**src/rtl/count_sched.sv**
```systemverilog
// Round-robin scheduler sharing one 8-bit popcount unit among NREQ requesters.
// Words are streamed through the unit one byte per cycle, LSB first, and the total is returned with the requester ID.
module count_sched #(
   parameter int NREQ       = 4,
   parameter int WORD_BYTES = 4,
   parameter int ID_W       = $clog2(NREQ),
   parameter int CNT_W      = $clog2(8*WORD_BYTES+1)
) (
   input  logic                         clk,
   input  logic                         rst_n,
   input  logic [NREQ-1:0]              req_valid,
   input  logic [NREQ*8*WORD_BYTES-1:0] req_data,
   output logic [NREQ-1:0]              req_ready,
   output logic                         res_valid,
   input  logic                         res_ready,
   output logic [CNT_W-1:0]             res_count,
   output logic [ID_W-1:0]              res_id,
   output logic                         busy
);

   localparam int WORD_W = 8*WORD_BYTES;
   localparam int BC_W   = (WORD_BYTES > 1) ? $clog2(WORD_BYTES) : 1;

   typedef enum logic [1:0] {IDLE, RUN, DONE} state_t;

   state_t              state_reg, state_next;
   logic [WORD_W-1:0]   shift_reg, shift_next;
   logic [CNT_W-1:0]    acc_reg, acc_next;
   logic [ID_W-1:0]     id_reg, id_next;
   logic [ID_W-1:0]     rr_ptr_reg, rr_ptr_next;
   logic [BC_W-1:0]     byte_cnt_reg, byte_cnt_next;

   logic [WORD_W-1:0]   req_word [NREQ];
   logic [NREQ-1:0]     grant;
   logic [ID_W-1:0]     grant_id;
   logic                grant_found;
   logic [WORD_W-1:0]   grant_word;
   logic [3:0]          byte_ones;

   for (genvar gi = 0; gi < NREQ; gi++) begin : g_slice
      assign req_word[gi] = req_data[gi*WORD_W +: WORD_W];
   end

   // Shared popcount unit: always looks at the low byte of the shift register.
   if (1'b1) begin : count
      logic [7:0] data_in;
      logic [3:0] count_out;

      assign data_in = shift_reg[7:0];

      always_comb begin
         count_out = '0;
         for (int b = 0; b < 8; b++) begin
            count_out = count_out + {3'b000, data_in[b]};
         end
      end

      assign byte_ones = count_out;
   end

   // Round-robin search: first valid requester at or after rr_ptr, wrapping.
   always_comb begin
      grant_found = 1'b0;
      grant_id    = '0;
      for (int k = 0; k < NREQ; k++) begin
         for (int j = 0; j < NREQ; j++) begin
            if (!grant_found && req_valid[j] &&
                (j == ((int'(rr_ptr_reg) + k) % NREQ))) begin
               grant_found = 1'b1;
               grant_id    = ID_W'(j);
            end
         end
      end
   end

   always_comb begin
      grant      = '0;
      grant_word = '0;
      for (int j = 0; j < NREQ; j++) begin
         if (grant_found && (grant_id == ID_W'(j))) begin
            grant[j]   = 1'b1;
            grant_word = req_word[j];
         end
      end
   end

   // Gated with rst_n so the grant disappears the moment reset is asserted.
   assign req_ready = (rst_n && state_reg == IDLE) ? grant : '0;
   assign res_valid = (state_reg == DONE);
   assign res_count = acc_reg;
   assign res_id    = id_reg;
   assign busy      = (state_reg != IDLE);

   always_comb begin
      state_next    = state_reg;
      shift_next    = shift_reg;
      acc_next      = acc_reg;
      id_next       = id_reg;
      rr_ptr_next   = rr_ptr_reg;
      byte_cnt_next = byte_cnt_reg;
      case (state_reg)
         IDLE: begin
            if (grant_found) begin
               shift_next    = grant_word;
               id_next       = grant_id;
               acc_next      = '0;
               byte_cnt_next = '0;
               rr_ptr_next   = (grant_id == ID_W'(NREQ-1)) ? '0 : grant_id + 1'b1;
               state_next    = RUN;
            end
         end
         RUN: begin
            acc_next      = acc_reg + CNT_W'(byte_ones);
            shift_next    = shift_reg >> 8;
            byte_cnt_next = byte_cnt_reg + 1'b1;
            if (byte_cnt_reg == BC_W'(WORD_BYTES-1)) begin
               state_next = DONE;
            end
         end
         DONE: begin
            if (res_ready) begin
               state_next = IDLE;
            end
         end
         default: state_next = IDLE;
      endcase
   end

   always_ff @(posedge clk or negedge rst_n) begin
      if (!rst_n) begin
         state_reg    <= IDLE;
         shift_reg    <= '0;
         acc_reg      <= '0;
         id_reg       <= '0;
         rr_ptr_reg   <= '0;
         byte_cnt_reg <= '0;
      end else begin
         state_reg    <= state_next;
         shift_reg    <= shift_next;
         acc_reg      <= acc_next;
         id_reg       <= id_next;
         rr_ptr_reg   <= rr_ptr_next;
         byte_cnt_reg <= byte_cnt_next;
      end
   end

endmodule

```
**config.mk**
```make
export PLATFORM = asap7
export DESIGN_NAME = count_sched
export DESIGN_NICKNAME = d
export VERILOG_FILES = /design/src/rtl/count_sched.sv
export SDC_FILE = /design/constraint.sdc
export NUM_CORES = 1
export LEC_CHECK = 0
export ABC_AREA = 1
export BUFFER_PORTS_ARGS = -buffer_cell BUFx2_ASAP7_75t_R
export CAP_MARGIN = 5
export CELL_PAD_IN_SITES_DETAIL_PLACEMENT = 1
export CELL_PAD_IN_SITES_GLOBAL_PLACEMENT = 1
export CORE_ASPECT_RATIO = 0.75
export CORE_MARGIN = 1.2
export CORE_UTILIZATION = 44
export CORNER = BC
export DETAILED_ROUTE_END_ITERATION = 8
export PLACE_DENSITY = 0.95
export SYNTH_ARGS = -nofsm -noshare
export SYNTH_HDL_FRONTEND = slang
export SYNTH_SLANG_ARGS = --single-unit
export TNS_END_PERCENT = 50
```
**constraint.sdc**
```tcl
# times in ps, capacitances in fF
create_clock -name clk -period 792 [get_ports clk]
set_input_delay 79.2 -clock clk [delete_from_list [all_inputs] [get_ports clk]]
set_output_delay 79.2 -clock clk [all_outputs]
set_load 2 [all_outputs]
```
==> results of run 1 <==
## cell type report
type                            instances  area share (%)
Inverter                              105            6.03
Clock buffer                            7            1.03
Timing Repair Buffer                  150            14.1
Tie cell                               46            2.54
Sequential cell                        46            22.1
Tap cell                               76            2.80
Clock inverter                          1           0.129
Multi-Input combinational cell        354            51.3
## worst max-delay path: stages (launching register included)
cell	delay, ps
DFFASRHQNx1_ASAP7_75t_R	78
INVx3_ASAP7_75t_R	18
NOR2x1_ASAP7_75t_R	11
OAI21x1_ASAP7_75t_R	25
NOR2x2_ASAP7_75t_R	14
NAND3x1_ASAP7_75t_R	19
NOR2x2_ASAP7_75t_R	16
NAND2x1_ASAP7_75t_R	12
NAND2x1_ASAP7_75t_R	8
NOR2x1_ASAP7_75t_R	12
NAND2x2_ASAP7_75t_R	32
NOR2x2_ASAP7_75t_R	85
AND4x1_ASAP7_75t_R	41
BUFx2_ASAP7_75t_R	17
## final timing paths
kind | slack, ps | end | start | depth (start not counted)
max in group asynchronous | 690 | shift_reg[15] | rst_n | 1
min | 38 | res_count[3] | res_count[3] | 1
max | 256 | req_ready[0] | rr_ptr_reg[1] | 13
max reg2reg | 355 | shift_reg[25] | rr_ptr_reg[1] | 15
min reg2reg | 38 | res_count[3] | res_count[3] | 1
min in group asynchronous | 56 | res_count[1] | rst_n | 1
## through the flow
stage,hold slack (ps),setup WS [ps],std cells,util [%],instance area [sq um]
2_1_floorplan,36.3,406,585,-,67.9
3_3_place_gp,37.4,313,776,54.1,77.9
3_5_place_dp,38.6,306,777,54.3,78.1
4_1_cts,38.7,265,785,54.9,79.1
5_1_grt,41.2,237,785,54.9,79.1
6_report,38.3,256,785,54.9,79.1
## cells by family after synthesis
| family | Yosys count |
|---|---|
| and+or+nand+nor | 150 |
| adders and majority gates | 7 |
| DFF | 46 |
| AOI/OAI and AO/OA | 194 |
| other | 1 |
| buffers and inverters | 139 |
| xor gates and xnor gates | 3 |
## layer usage
metal,global-route usage (%),vias up,share of wire (%)
M7,0,-,0
M4,4.31,54,13
M3,19.0,376,46
M2,23.0,2951,39
M1,-,2035,-
M6,0,0,0
M5,1.50,0,2.9
## cell usage in the layout (no fill, tap or decap), drive strengths merged
cell type and count:
OA21 26, XOR2 2, INV 106, AO21 4, NOR2 24, TIEHI 46, NAND3 17, NAND2 40
OAI21 131, AND2 5, OAI22 3, OR2 26, XNOR2 1, DFFASRHQN 46, AOI22 1, BUF 157
AND4 2, NOR3 3, FA 7, AO22 2, AOI21 27, AND3 7, OR4 26
==> flow_results.org, run 1 <==
** Placed design
- In this run the tool buffered the top-level ports with 148 buffer cells.
- RD Place Congestion :: 0.547
- Detailed placement finished with a half-perimeter wire length of 1430 um.

** Floorplan
- Die area :: 215 sq um
- The initial utilization of the core area, before any placement, comes to 45.8%.
- FP Rows :: 38
- Chip Height :: 13 um
- Floorplan die width :: 16.5 um
- In this run the standard cell core region covers 144 sq um.
- During I/O placement, the number of pins put on the boundary was 149.

** Synthesis
- Simple-gate share of the synthesized area :: 24.9%
- Of the total synthesized cell area, the portion taken by full adders, half adders and majority gates is 2.17%.
- Area fraction in compound gates after synthesis :: 33.8%
- Dominant cells by area after synthesis :: DFFASRHQNx1_ASAP7_75t_R (26%), OAI21x1_ASAP7_75t_R (23%), INVx1_ASAP7_75t_R (6.6%)
- XOR/XNOR Fraction of Synth Area :: 0.730%
- For this run, the number of Yosys warnings is 1.
- The cell count after synthesis came out at 540.
- Cell accounting for the most synthesized area :: DFFASRHQNx1_ASAP7_75t_R
- Counting flops with an async set or reset pin after synthesis yields a share of 100%.
- The synthesized design contains 46 register bits.
- Summing the sequential cell areas from Yosys gives 26.5% of the chip area.
- Most instantiated flip-flop cell in the synthesis netlist :: DFFASRHQNx1_ASAP7_75t_R
- Yosys cell types :: 35
- The top cell type by area accounts for 26.5% of the synthesized area.
- A synthesized cell averages 0.122 sq um.
- Summing every instance area after synthesis gives 65.9 sq um.
- The most common cell in the synthesized netlist is OAI21x1_ASAP7_75t_R.
- After synthesis, the most frequently instantiated cells are OAI21x1_ASAP7_75t_R (131), INVx1_ASAP7_75t_R (100), DFFASRHQNx1_ASAP7_75t_R (46), NAND2x1_ASAP7_75t_R (33), AOI21x1_ASAP7_75t_R (27).
- Largest family of logic cells by synthesized area :: compound AO/OA/AOI/OAI gates

** Setup path
- The critical path is of the register to output port type.
- Setup crit start kind :: register
- Along the worst path, the maximum fanout reaches 33.
- The worst setup path is captured at an output port.
- At the worst endpoint, the required time is 713 ps.
- STA puts the critical path data arrival time at 457 ps.

** Layout
- Antenna Cells :: 0
- Of the cells placed in the final design, the portion with a size suffix greater than 1 is 34.1%.
- The net count of the finished layout is 850.
- Multi-input combinational cell area :: 40.6 sq um
- Registers take 17.4 sq um.
- Count of fill cells added during filler insertion :: 1106
- Compared with the post-synthesis result, the final layout area differs by 20.0%.
- The register with the most flip-flops in the layout has 32 of them.

** Global routing
- Overall routing resource usage :: 9.81%
- Global route total overflow :: 0
- Vias in the first global route :: 5379
- Entering global routing, the biggest net connects 55 pins.
- First-pass GRT wire length :: 2760 um

** Drt
- Via count :: 5416
- M3 routed wirelength :: 783 um
- Total routed wire length on the M2 layer :: 666 um
- 1st-iter DRT viols :: 145
- Routed wl M4 :: 220 um
- Wires add up to 1720 um.
- Via count normalized by instance count :: 6.90
- Post-route ant nets :: 0
- After detailed routing, the number of remaining DRC violations is 0.
- Detailed Routing Iterations Pass 1 :: 4
- Routed len/inst :: 2.19 um

** STA
- The total count of max-transition violations in the final report is 0.
- For the pin with the worst max-slew slack, the measured transition is 213 ps.
- Final cycle utilization of the critical path :: 67.7%
- Timing would allow up to 1.86 GHz.
- Measured against its own limit, the worst slew margin works out to 33.4%.
- Counting I/O delays and the setup requirement, the final critical path takes 536 ps.
- The clock arrives with 3.11 ps of skew.
- Unrepaired setup endpoints after global routing :: false
- Setup violations remaining at the end of the flow were counted as 0.
- The hold violation count in the final report came to 0.
- In the final timing run, aggregate negative setup slack is 0 ps.

** Clock tree
- TritonCTS buffer count :: 5
- Postcts setup bufs :: 0
- After clock tree synthesis, the clock-pin slew on the worst setup and hold paths is 21 ps.
- The clock net in this run drives a total of 46 sinks.
- Post-CTS sizing :: 0
- For this design, the CTS-stage hold fixing added 0 buffers.
- Clock latency on the worst-skew pair, taken at its later pin, is 43 ps.
- The root buffer cell chosen for the clock tree is BUFx4_ASAP7_75t_R.
- H-tree Lvls :: 2
- Maximum count of clock buffers along a single path :: 2
- Clock tree from TritonCTS :: built

** Worst hold path
- Min-Delay Path Class :: register to register

** Status
- Run status :: complete, no violations

** Flow run
- The tool flagged a number of max-cap violations equal to 0.
Power of run 1 is not shown: default switching activity piles up to over one toggle a cycle in this logic, so the estimate is an artifact.
==> run 2: changes to the inputs <==
--- a/config.mk
+++ b/config.mk
@@ -5,17 +5,17 @@
 export SDC_FILE = /design/constraint.sdc
 export NUM_CORES = 1
 export LEC_CHECK = 0
-export ABC_AREA = 1
+export ABC_AREA = 0
 export BUFFER_PORTS_ARGS = -buffer_cell BUFx2_ASAP7_75t_R
 export CAP_MARGIN = 5
 export CELL_PAD_IN_SITES_DETAIL_PLACEMENT = 1
 export CELL_PAD_IN_SITES_GLOBAL_PLACEMENT = 1
 export CORE_ASPECT_RATIO = 0.75
 export CORE_MARGIN = 1.2
-export CORE_UTILIZATION = 44
+export CORE_UTILIZATION = 39
 export CORNER = BC
 export DETAILED_ROUTE_END_ITERATION = 8
-export PLACE_DENSITY = 0.95
+export PLACE_DENSITY = 0.89
 export SYNTH_ARGS = -nofsm -noshare
 export SYNTH_HDL_FRONTEND = slang
 export SYNTH_SLANG_ARGS = --single-unit
==> constraint.sdc (replaced) <==
# times in ps, capacitances in fF
create_clock -name clk -period 550 [get_ports clk]
set_input_delay 55 -clock clk [delete_from_list [all_inputs] [get_ports clk]]
set_output_delay 55 -clock clk [all_outputs]
set_load 2 [all_outputs]
==> flow_results.org, run 2 <==
** STA
- Static timing analysis puts the maximum clock frequency at 2.57 GHz.
- Final cycle utilization of the critical path :: 70.8%
- At the pin with the least slew margin, the transition time is 198 ps.
- For the finished layout, the period the worst path requires is 389 ps.
- Final TNS setup :: 0 ps
- Hold timing on the final database bottoms out at a slack of 25.7 ps.
- Setup violations remaining at the end of the flow were counted as 0.
- Max-slew headroom at the worst pin :: 38.3%
- Clock Skew :: 2.87 ps
- The hold violation count in the final report was 0.
- Setup repair after global routing left no endpoint under its margin.
- Smallest setup slack after layout :: 161 ps
- The total count of max-transition violations in the final report came to 0.

** Setup path
- The worst setup path is of the register to register kind.
- The critical path runs through a total of 13 cells.
- Crit path cell chain :: FAx1 > FAx1 > INVx1 > FAx1 > INVx1 > FAx1 > FAx1 > FAx1 > INVx1 > FAx1 > OAI21x1 > AO21x1 > NAND2x1
- The worst setup path is launched from a register.
- Together, buffers and inverters on the worst path number 3.
- Critical Path End Type :: register
- Along the worst path, the maximum fanout reaches 4.
- Worst reg-to-reg setup slack :: 161 ps
- In this design, the stage delay of the slowest critical-path cell is 56 ps.
- Cell seen most often among critical-path stages :: FAx1_ASAP7_75t_R
- On the critical path the largest part of the delay comes from adder cells.
- Worst path slowest cell :: DFFASRHQNx1_ASAP7_75t_R
- Data required time at the worst endpoint :: 583 ps
- At the worst endpoint, the arrival time is 422 ps.
- R2R cell count :: 13

** Clock tree
- Clock tree from TritonCTS :: built
- Buffers inserted to repair hold after CTS numbered 0.
- After clock tree synthesis, the clock-pin slew on the worst setup and hold paths is 20 ps.
- The tree is rooted in a BUFx4_ASAP7_75t_R.
- Clock tree synthesis inserted a total of 5 buffers.
- The number of gates resized after CTS was 0.
- CTS built an H-tree with a depth of 2.
- The longest clock path from root to sink contains 2 buffers.
- Number of clock sinks :: 46
- Buffers added to address setup during post-CTS repair amount to 0.
- At the later pin of the worst-skew pair, clock insertion delay measures 44 ps.

** Drt
- Once detail routing completed, the nets flagged for antenna violations numbered 0.
- The routed layout has 4792 vias.
- 1st-iter DRT viols :: 153
- In the routed design, unresolved DRC markers number 0.
- Before antenna repair, the detailed router went through 4 iterations.
- Routed len/inst :: 2.60 um
- Via count normalized by instance count :: 7.79
- Wire length after detailed routing :: 1600 um

** Layout
- The finished cells cover 64.7 sq um.
- In the layout the commonest cells are BUFx2_ASAP7_75t_R (148), INVx1_ASAP7_75t_R (51), DFFASRHQNx1_ASAP7_75t_R (46), TIEHIx1_ASAP7_75t_R (46), AO21x1_ASAP7_75t_R (39).
- Area growth, synth to finish :: 26.3%
- The net count of the finished layout is 684.
- The post-route netlist has 48.3% of its cells at a drive strength greater than 1.
- Antenna Cells :: 0
- The library cell used most frequently in the layout, excluding fill and tap cells, is BUFx2_ASAP7_75t_R.
- The register with the most flip-flops in the layout has 32 of them.
- Cells fill 50.5% of the core in the end.

** Placed design
- Once placement finished, the instance area stood at 63.7 sq um.
- At the end of routability-driven placement, the weighted congestion stood at 0.585.
- HPWL Detailed :: 1200 um
- Count of input and output buffers :: 148
- At the placement stage, the worst setup path has a slack of 158 ps.

** Floorplan
- Chip Height :: 12.3 um
- After floorplanning, the core was sized to cover 128 sq um.
- Initial core utilization :: 40.0%
- The die is 15.6 um wide.
- FP Rows :: 36
- In this run the count of I/O pins placed on the die edge is 149.
- The die covers 193 sq um.

** Synthesis
- Post-synthesis area per instance :: 0.137 sq um
- Synthesis Warnings :: 1
- Cell with the most instances after synthesis :: INVx1_ASAP7_75t_R
- Cell accounting for the most synthesized area :: DFFASRHQNx1_ASAP7_75t_R
- Counting instances in the post-synthesis netlist gives the leading cell types as INVx1_ASAP7_75t_R (51), DFFASRHQNx1_ASAP7_75t_R (46), AO21x1_ASAP7_75t_R (39), AO222x2_ASAP7_75t_R (37).
- For this run, the register share of the synthesized area comes to 34.0%.
- For this run, the leading register cell type out of synthesis is DFFASRHQNx1_ASAP7_75t_R.
- Dominant cells by area after synthesis :: DFFASRHQNx1_ASAP7_75t_R (34%), AO222x2_ASAP7_75t_R (13%), AO221x1_ASAP7_75t_R (7.4%)
- Post-synth design cell area :: 51.2 sq um
- Number of instances in the synthesized netlist :: 373
- Proportion of synthesized flip-flops having asynchronous set or reset :: 100%
- The synthesized design contains 46 register bits.
- The synthesized netlist contains 30 unique library cells.
- The share of synthesized area in the top cell type comes to 34.0%.

** Power
- Largest voltage drop on the vdd net :: 4000 uV
- Power density cells :: 18700 nW/um^2
- Static leakage :: 30.4 nW

** Global routing
- Global route total overflow :: 0
- Vias in the first global route :: 4616
- First-pass GRT wire length :: 2410 um
- Entering global routing, the biggest net connects 51 pins.
- Overall routing resource usage :: 9.79%

** Status
- Run status :: complete, no violations

** Worst hold path
- In this run the worst hold path is classified as input port to register.
- Counting instances, the worst hold path has a depth of 2.

** Flow run
- Max_cap viols :: 0
-- run 2: kinds of logic (layout without fill, tap and decap cells) --
kind of cell    after synthesis  in the layout  synth area share, %
fa+ha+maj                     7              7                 2.79
compound gates              155            155                 39.4
xor+xnor                      2              2                0.626
simple gates                 76             76                 13.3
buf+inv                      86            211                 9.85
other cells                   1             46               0.0854
flops                        46             46                 34.0
-- run 2: power breakdown --
| group | internal [mW] | switching [mW] | total (mW) |
|---|---|---|---|
| logic | 0.437 | 0.403 | 0.840 |
| clock network | 0.0463 | 0.0425 | 0.0888 |
| registers | 0.224 | 0.0582 | 0.282 |
-- run 2: worst paths after layout --
check                                  start       endpoint
worst max-delay path            res_count[0]   res_count[5]
worst min-delay path            req_data[27]  shift_reg[27]
worst max register to register  res_count[0]   res_count[5]
worst min register to register  res_count[2]   res_count[2]
max in group asynchronous              rst_n  shift_reg[31]
min in group asynchronous              rst_n   shift_reg[1]
-- run 2: area by class of cell --
cell class | instances | area [sq um]
Sequential cell | 46 | 17.4
Fill cell | 933 | 63.4
Inverter | 52 | 2.29
Clock buffer | 8 | 1.04
Tap cell | 72 | 2.10
Tie cell | 46 | 2.01
Multi-Input combinational cell | 240 | 28.7
Timing Repair Buffer | 151 | 11.1
-- run 2: worst register-to-register path, stage by stage, from the launching register on --
cell                     delay (ps)
DFFASRHQNx1_ASAP7_75t_R          56
FAx1_ASAP7_75t_R                 56
FAx1_ASAP7_75t_R                 50
INVx1_ASAP7_75t_R                14
FAx1_ASAP7_75t_R                 35
INVx1_ASAP7_75t_R                12
FAx1_ASAP7_75t_R                 22
FAx1_ASAP7_75t_R                 24
FAx1_ASAP7_75t_R                 22
INVx1_ASAP7_75t_R                13
FAx1_ASAP7_75t_R                 34
OAI21x1_ASAP7_75t_R              12
AO21x1_ASAP7_75t_R               19
NAND2x1_ASAP7_75t_R              10
-- run 2: per-layer routing --
layer | global-route usage, % | up-vias | wire (um)
M7 | 0 | - | 0
M6 | 0 | 0 | 0
M5 | 2.51 | 0 | 71
M4 | 4.45 | 70 | 221
M3 | 19.0 | 390 | 727
M2 | 22.0 | 2642 | 580
M1 | - | 1690 | -
-- run 2: per-stage QoR --
| stage | cells | power [mW] |
|---|---|---|
| detailed placement | 607 | 1.12 |
| floorplan | 418 | 1.02 |
| CTS | 615 | 1.21 |
| global placement | 606 | 1.10 |
| finish | 615 | 1.21 |
| global route | 615 | 1.26 |
Power figures use the tool's default switching activity.
==> run 3: changes to the inputs <==
--- a/config.mk
+++ b/config.mk
@@ -12,10 +12,10 @@
 export CELL_PAD_IN_SITES_GLOBAL_PLACEMENT = 1
 export CORE_ASPECT_RATIO = 0.75
 export CORE_MARGIN = 1.2
-export CORE_UTILIZATION = 39
+export CORE_UTILIZATION = 36
 export CORNER = BC
 export DETAILED_ROUTE_END_ITERATION = 8
-export PLACE_DENSITY = 0.89
+export PLACE_DENSITY = 0.87
 export SYNTH_ARGS = -nofsm -noshare
 export SYNTH_HDL_FRONTEND = slang
 export SYNTH_SLANG_ARGS = --single-unit
==> constraint.sdc (replaced) <==
# times in ps, capacitances in fF
create_clock -name clk -period 321 [get_ports clk]
set_input_delay 32.1 -clock clk [delete_from_list [all_inputs] [get_ports clk]]
set_output_delay 32.1 -clock clk [all_outputs]
set_load 2 [all_outputs]
==> flow_results.org, run 3 (synthesis gave the netlist of run 2 again) <==
** STA
- Max-slew headroom at the worst pin :: 58.2%
- The total count of max-transition violations in the final report came to 0.
- Timing would allow up to 2.67 GHz.
- Number of hold violations in the final report :: 0
- At the pin with the least slew margin, the transition time is 134 ps.
- Summed over all failing endpoints, the final setup total negative slack is -151 ps.
- Smallest setup slack after layout :: -53.5 ps
- Unrepaired setup endpoints after global routing :: true
- The final critical path takes up 117% of the cycle.
- Final setup vio count :: 4
- Clock Skew :: 2.48 ps
- Subtracting the final worst setup slack from the clock period gives 374 ps.

** Drt
- Via count normalized by instance count :: 7.72
- The detailed router put a total of 594 um of wire on M2.
- M3 routed wirelength :: 747 um
- For this run, design rule violations remaining after detail routing come to 0.
- Routed len/inst :: 2.60 um
- Routed wl M4 :: 218 um
- 1st-iter DRT viols :: 159
- Via count :: 4827
- After detailed routing, the total wire length is 1620 um.
- Once detail routing completed, the nets flagged for antenna violations numbered 0.
- The pre-antenna-repair detailed-routing pass consisted of 4 iterations.

** Setup path
- Crit path cell chain :: FAx1 > FAx1 > INVx1 > FAx1 > INVx1 > FAx1 > FAx1 > FAx1 > INVx1 > FAx1 > OAI21x1 > AO21x1 > NAND2x1
- For this run, the slowest stage of the critical path takes 52 ps.
- Of all nets on the critical path, the largest fanout is 4.
- The largest individual stage delay along the critical path comes from the cell DFFASRHQNx1_ASAP7_75t_R.
- The worst setup path is of the register to register kind.
- Worst flop-to-flop path endpoint :: res_count[5]
- Cell family with most CP delay :: adder cells
- The worst setup path is launched from a register.
- Among the stages of the critical path, the cell type that occurs most often is FAx1_ASAP7_75t_R.
- Across all register-to-register paths, the minimum setup slack is -53 ps.
- The number of cells on the worst reg-to-reg path is 13.
- Startpoint of the most critical register-to-register path :: shift_reg[0]
- Data required time at the worst endpoint :: 354 ps
- Data arrives at the worst endpoint at 407 ps.
- The worst setup path is captured at a register.
- Critical path buffer and inverter count :: 3

** Clock tree
- The H-tree was split into 2 levels.
- CTS saw 46 sinks.
- TritonCTS buffer count :: 5
- After clock tree synthesis, the clock-pin slew on the worst setup and hold paths is 20 ps.
- No sink is reached through more buffers than the 2 on the longest clock path.
- TritonCTS built the clock tree.
- The later pin in the worst-skew pair is clocked with a latency of 44 ps.
- Library cell used as clock root buffer :: BUFx4_ASAP7_75t_R

** Global routing
- Overall routing resource usage :: 9.27%
- The via count of the first global-routing pass is 4617.
- Entering global routing, the biggest net connects 36 pins.
- The first global-routing pass estimated 2460 um of wire.
- Global route total overflow :: 0

** Floorplan
- Chip Height :: 12.7 um
- The floorplan step set the die width to 16.2 um.
- Die area :: 206 sq um
- Core area :: 137 sq um
- The initialized floorplan defines 37 standard-cell rows.
- Initial core utilization :: 37.4%
- Number of I/O pins :: 149

** Placed design
- At the end of routability-driven placement, the weighted congestion stood at 0.575.
- HPWL Detailed :: 1240 um
- Input and output buffers added on the ports amount to 148.

** Status
- The run finished, with violations left.
- The checks that failed: negative setup slack.

** Power
- Static leakage :: 31.2 nW
- Overall power after layout :: 2.11 mW
- Power density cells :: 32300 nW/um^2
- Largest voltage drop on the vdd net :: 8320 uV

** Layout
- Count of fill cells added during filler insertion :: 976
- Commonest cells after routing, fill and taps aside :: BUFx2_ASAP7_75t_R (149), INVx1_ASAP7_75t_R (51), DFFASRHQNx1_ASAP7_75t_R (46), TIEHIx1_ASAP7_75t_R (46), AO21x1_ASAP7_75t_R (39)
- Commonest non-fill, non-tap cell in the layout :: BUFx2_ASAP7_75t_R
- In the final layout, the share of cells above drive strength 1 is 49.0%.
- The repair_antennas step left the layout with diodes totalling 0.
- Number of nets in the finished design :: 692
- The register with the most flip-flops in the layout has 32 of them.
- Final standard cell utilization of the core :: 47.8%
- Relative to the synthesized area, the layout overhead comes to 27.9%.

** Worst hold path
- In this run the worst hold path is classified as input port to register.
- The path with the worst hold slack has its endpoint at state_reg[1].
- Depth of the worst hold-timing path :: 3
- HP Start :: res_ready

** Flow run
- Max_cap viols :: 0
[run 3: power by group]
part / switching, mW / leakage, nW / total [mW] / internal (mW)
clock network: 0.0742 / 0.886 / 0.155 / 0.0811
logic: 0.703 / 25.0 / 1.48 / 0.773
registers: 0.0997 / 5.26 / 0.483 / 0.384
[run 3: per-layer routing]
metal,share of wire (%),track usage [%],up-vias
M4,13,4.22,69
M2,37,20.7,2626
M1,-,-,1706
M5,3.8,2.08,0
M6,0,0,0
M7,0,0,-
M3,46,18.3,426
[run 3: worst max path at each step]
stage                 start           end  slack, ps  cells after the start
2_1_floorplan  res_count[0]  res_count[5]        -43                     13
3_3_place_gp   shift_reg[0]  res_count[5]        -50                     13
3_5_place_dp   shift_reg[0]  res_count[5]        -67                     13
4_1_cts        res_count[0]  res_count[5]        -58                     13
5_1_grt        shift_reg[0]  res_count[5]        -70                     13
6_report       shift_reg[0]  res_count[5]        -53                     13
[run 3: final cells by class]
class                   instances  area [sq um]  share of cell area, %
repair buffers                159          11.9                   18.1
multi-input cells             240          28.7                   43.8
well taps                      74          2.16                   3.29
clock inverters                 1        0.0729                  0.111
tie cells                      46          2.01                   3.07
clock buffers                   7         0.977                   1.49
inverters                      52          2.29                   3.49
flip-flops and latches         46          17.4                   26.6
[run 3: repair_timing]
| action | in CTS | in global routing |
|---|---|---|
| hold buffers | 1 | 0 |
| pin swaps | 3 | 2 |
| endpoints found under the hold margin | 7 | 0 |
| resized for setup | 0 | 0 |
| endpoints found under the setup margin | 4 | 5 |
| gates cloned | 0 | 0 |
| setup buffers | 4 | 0 |
[run 3: per-stage QoR]
stage | worst slack, ps | std cells | area, sq um | hold WS (ps)
floorplan | -42.6 | 418 | 53.2 | 15.2
global placement | -49.9 | 612 | 64.0 | 39.1
detailed placement | -66.9 | 612 | 64.0 | 38.9
CTS | -58.0 | 625 | 65.5 | 1.11
global route | -70.3 | 625 | 65.5 | 0.779
finish | -53.5 | 625 | 65.5 | 2.47
[run 3: worst register-to-register path, stage delays in order, from the launching register on]
cell and delay [ps]:
DFFASRHQNx1_ASAP7_75t_R 52, FAx1_ASAP7_75t_R 52, FAx1_ASAP7_75t_R 44, INVx1_ASAP7_75t_R 14, FAx1_ASAP7_75t_R 36, INVx1_ASAP7_75t_R 12
FAx1_ASAP7_75t_R 23, FAx1_ASAP7_75t_R 25, FAx1_ASAP7_75t_R 22, INVx1_ASAP7_75t_R 13, FAx1_ASAP7_75t_R 32, OAI21x1_ASAP7_75t_R 11
AO21x1_ASAP7_75t_R 19, NAND2x1_ASAP7_75t_R 10
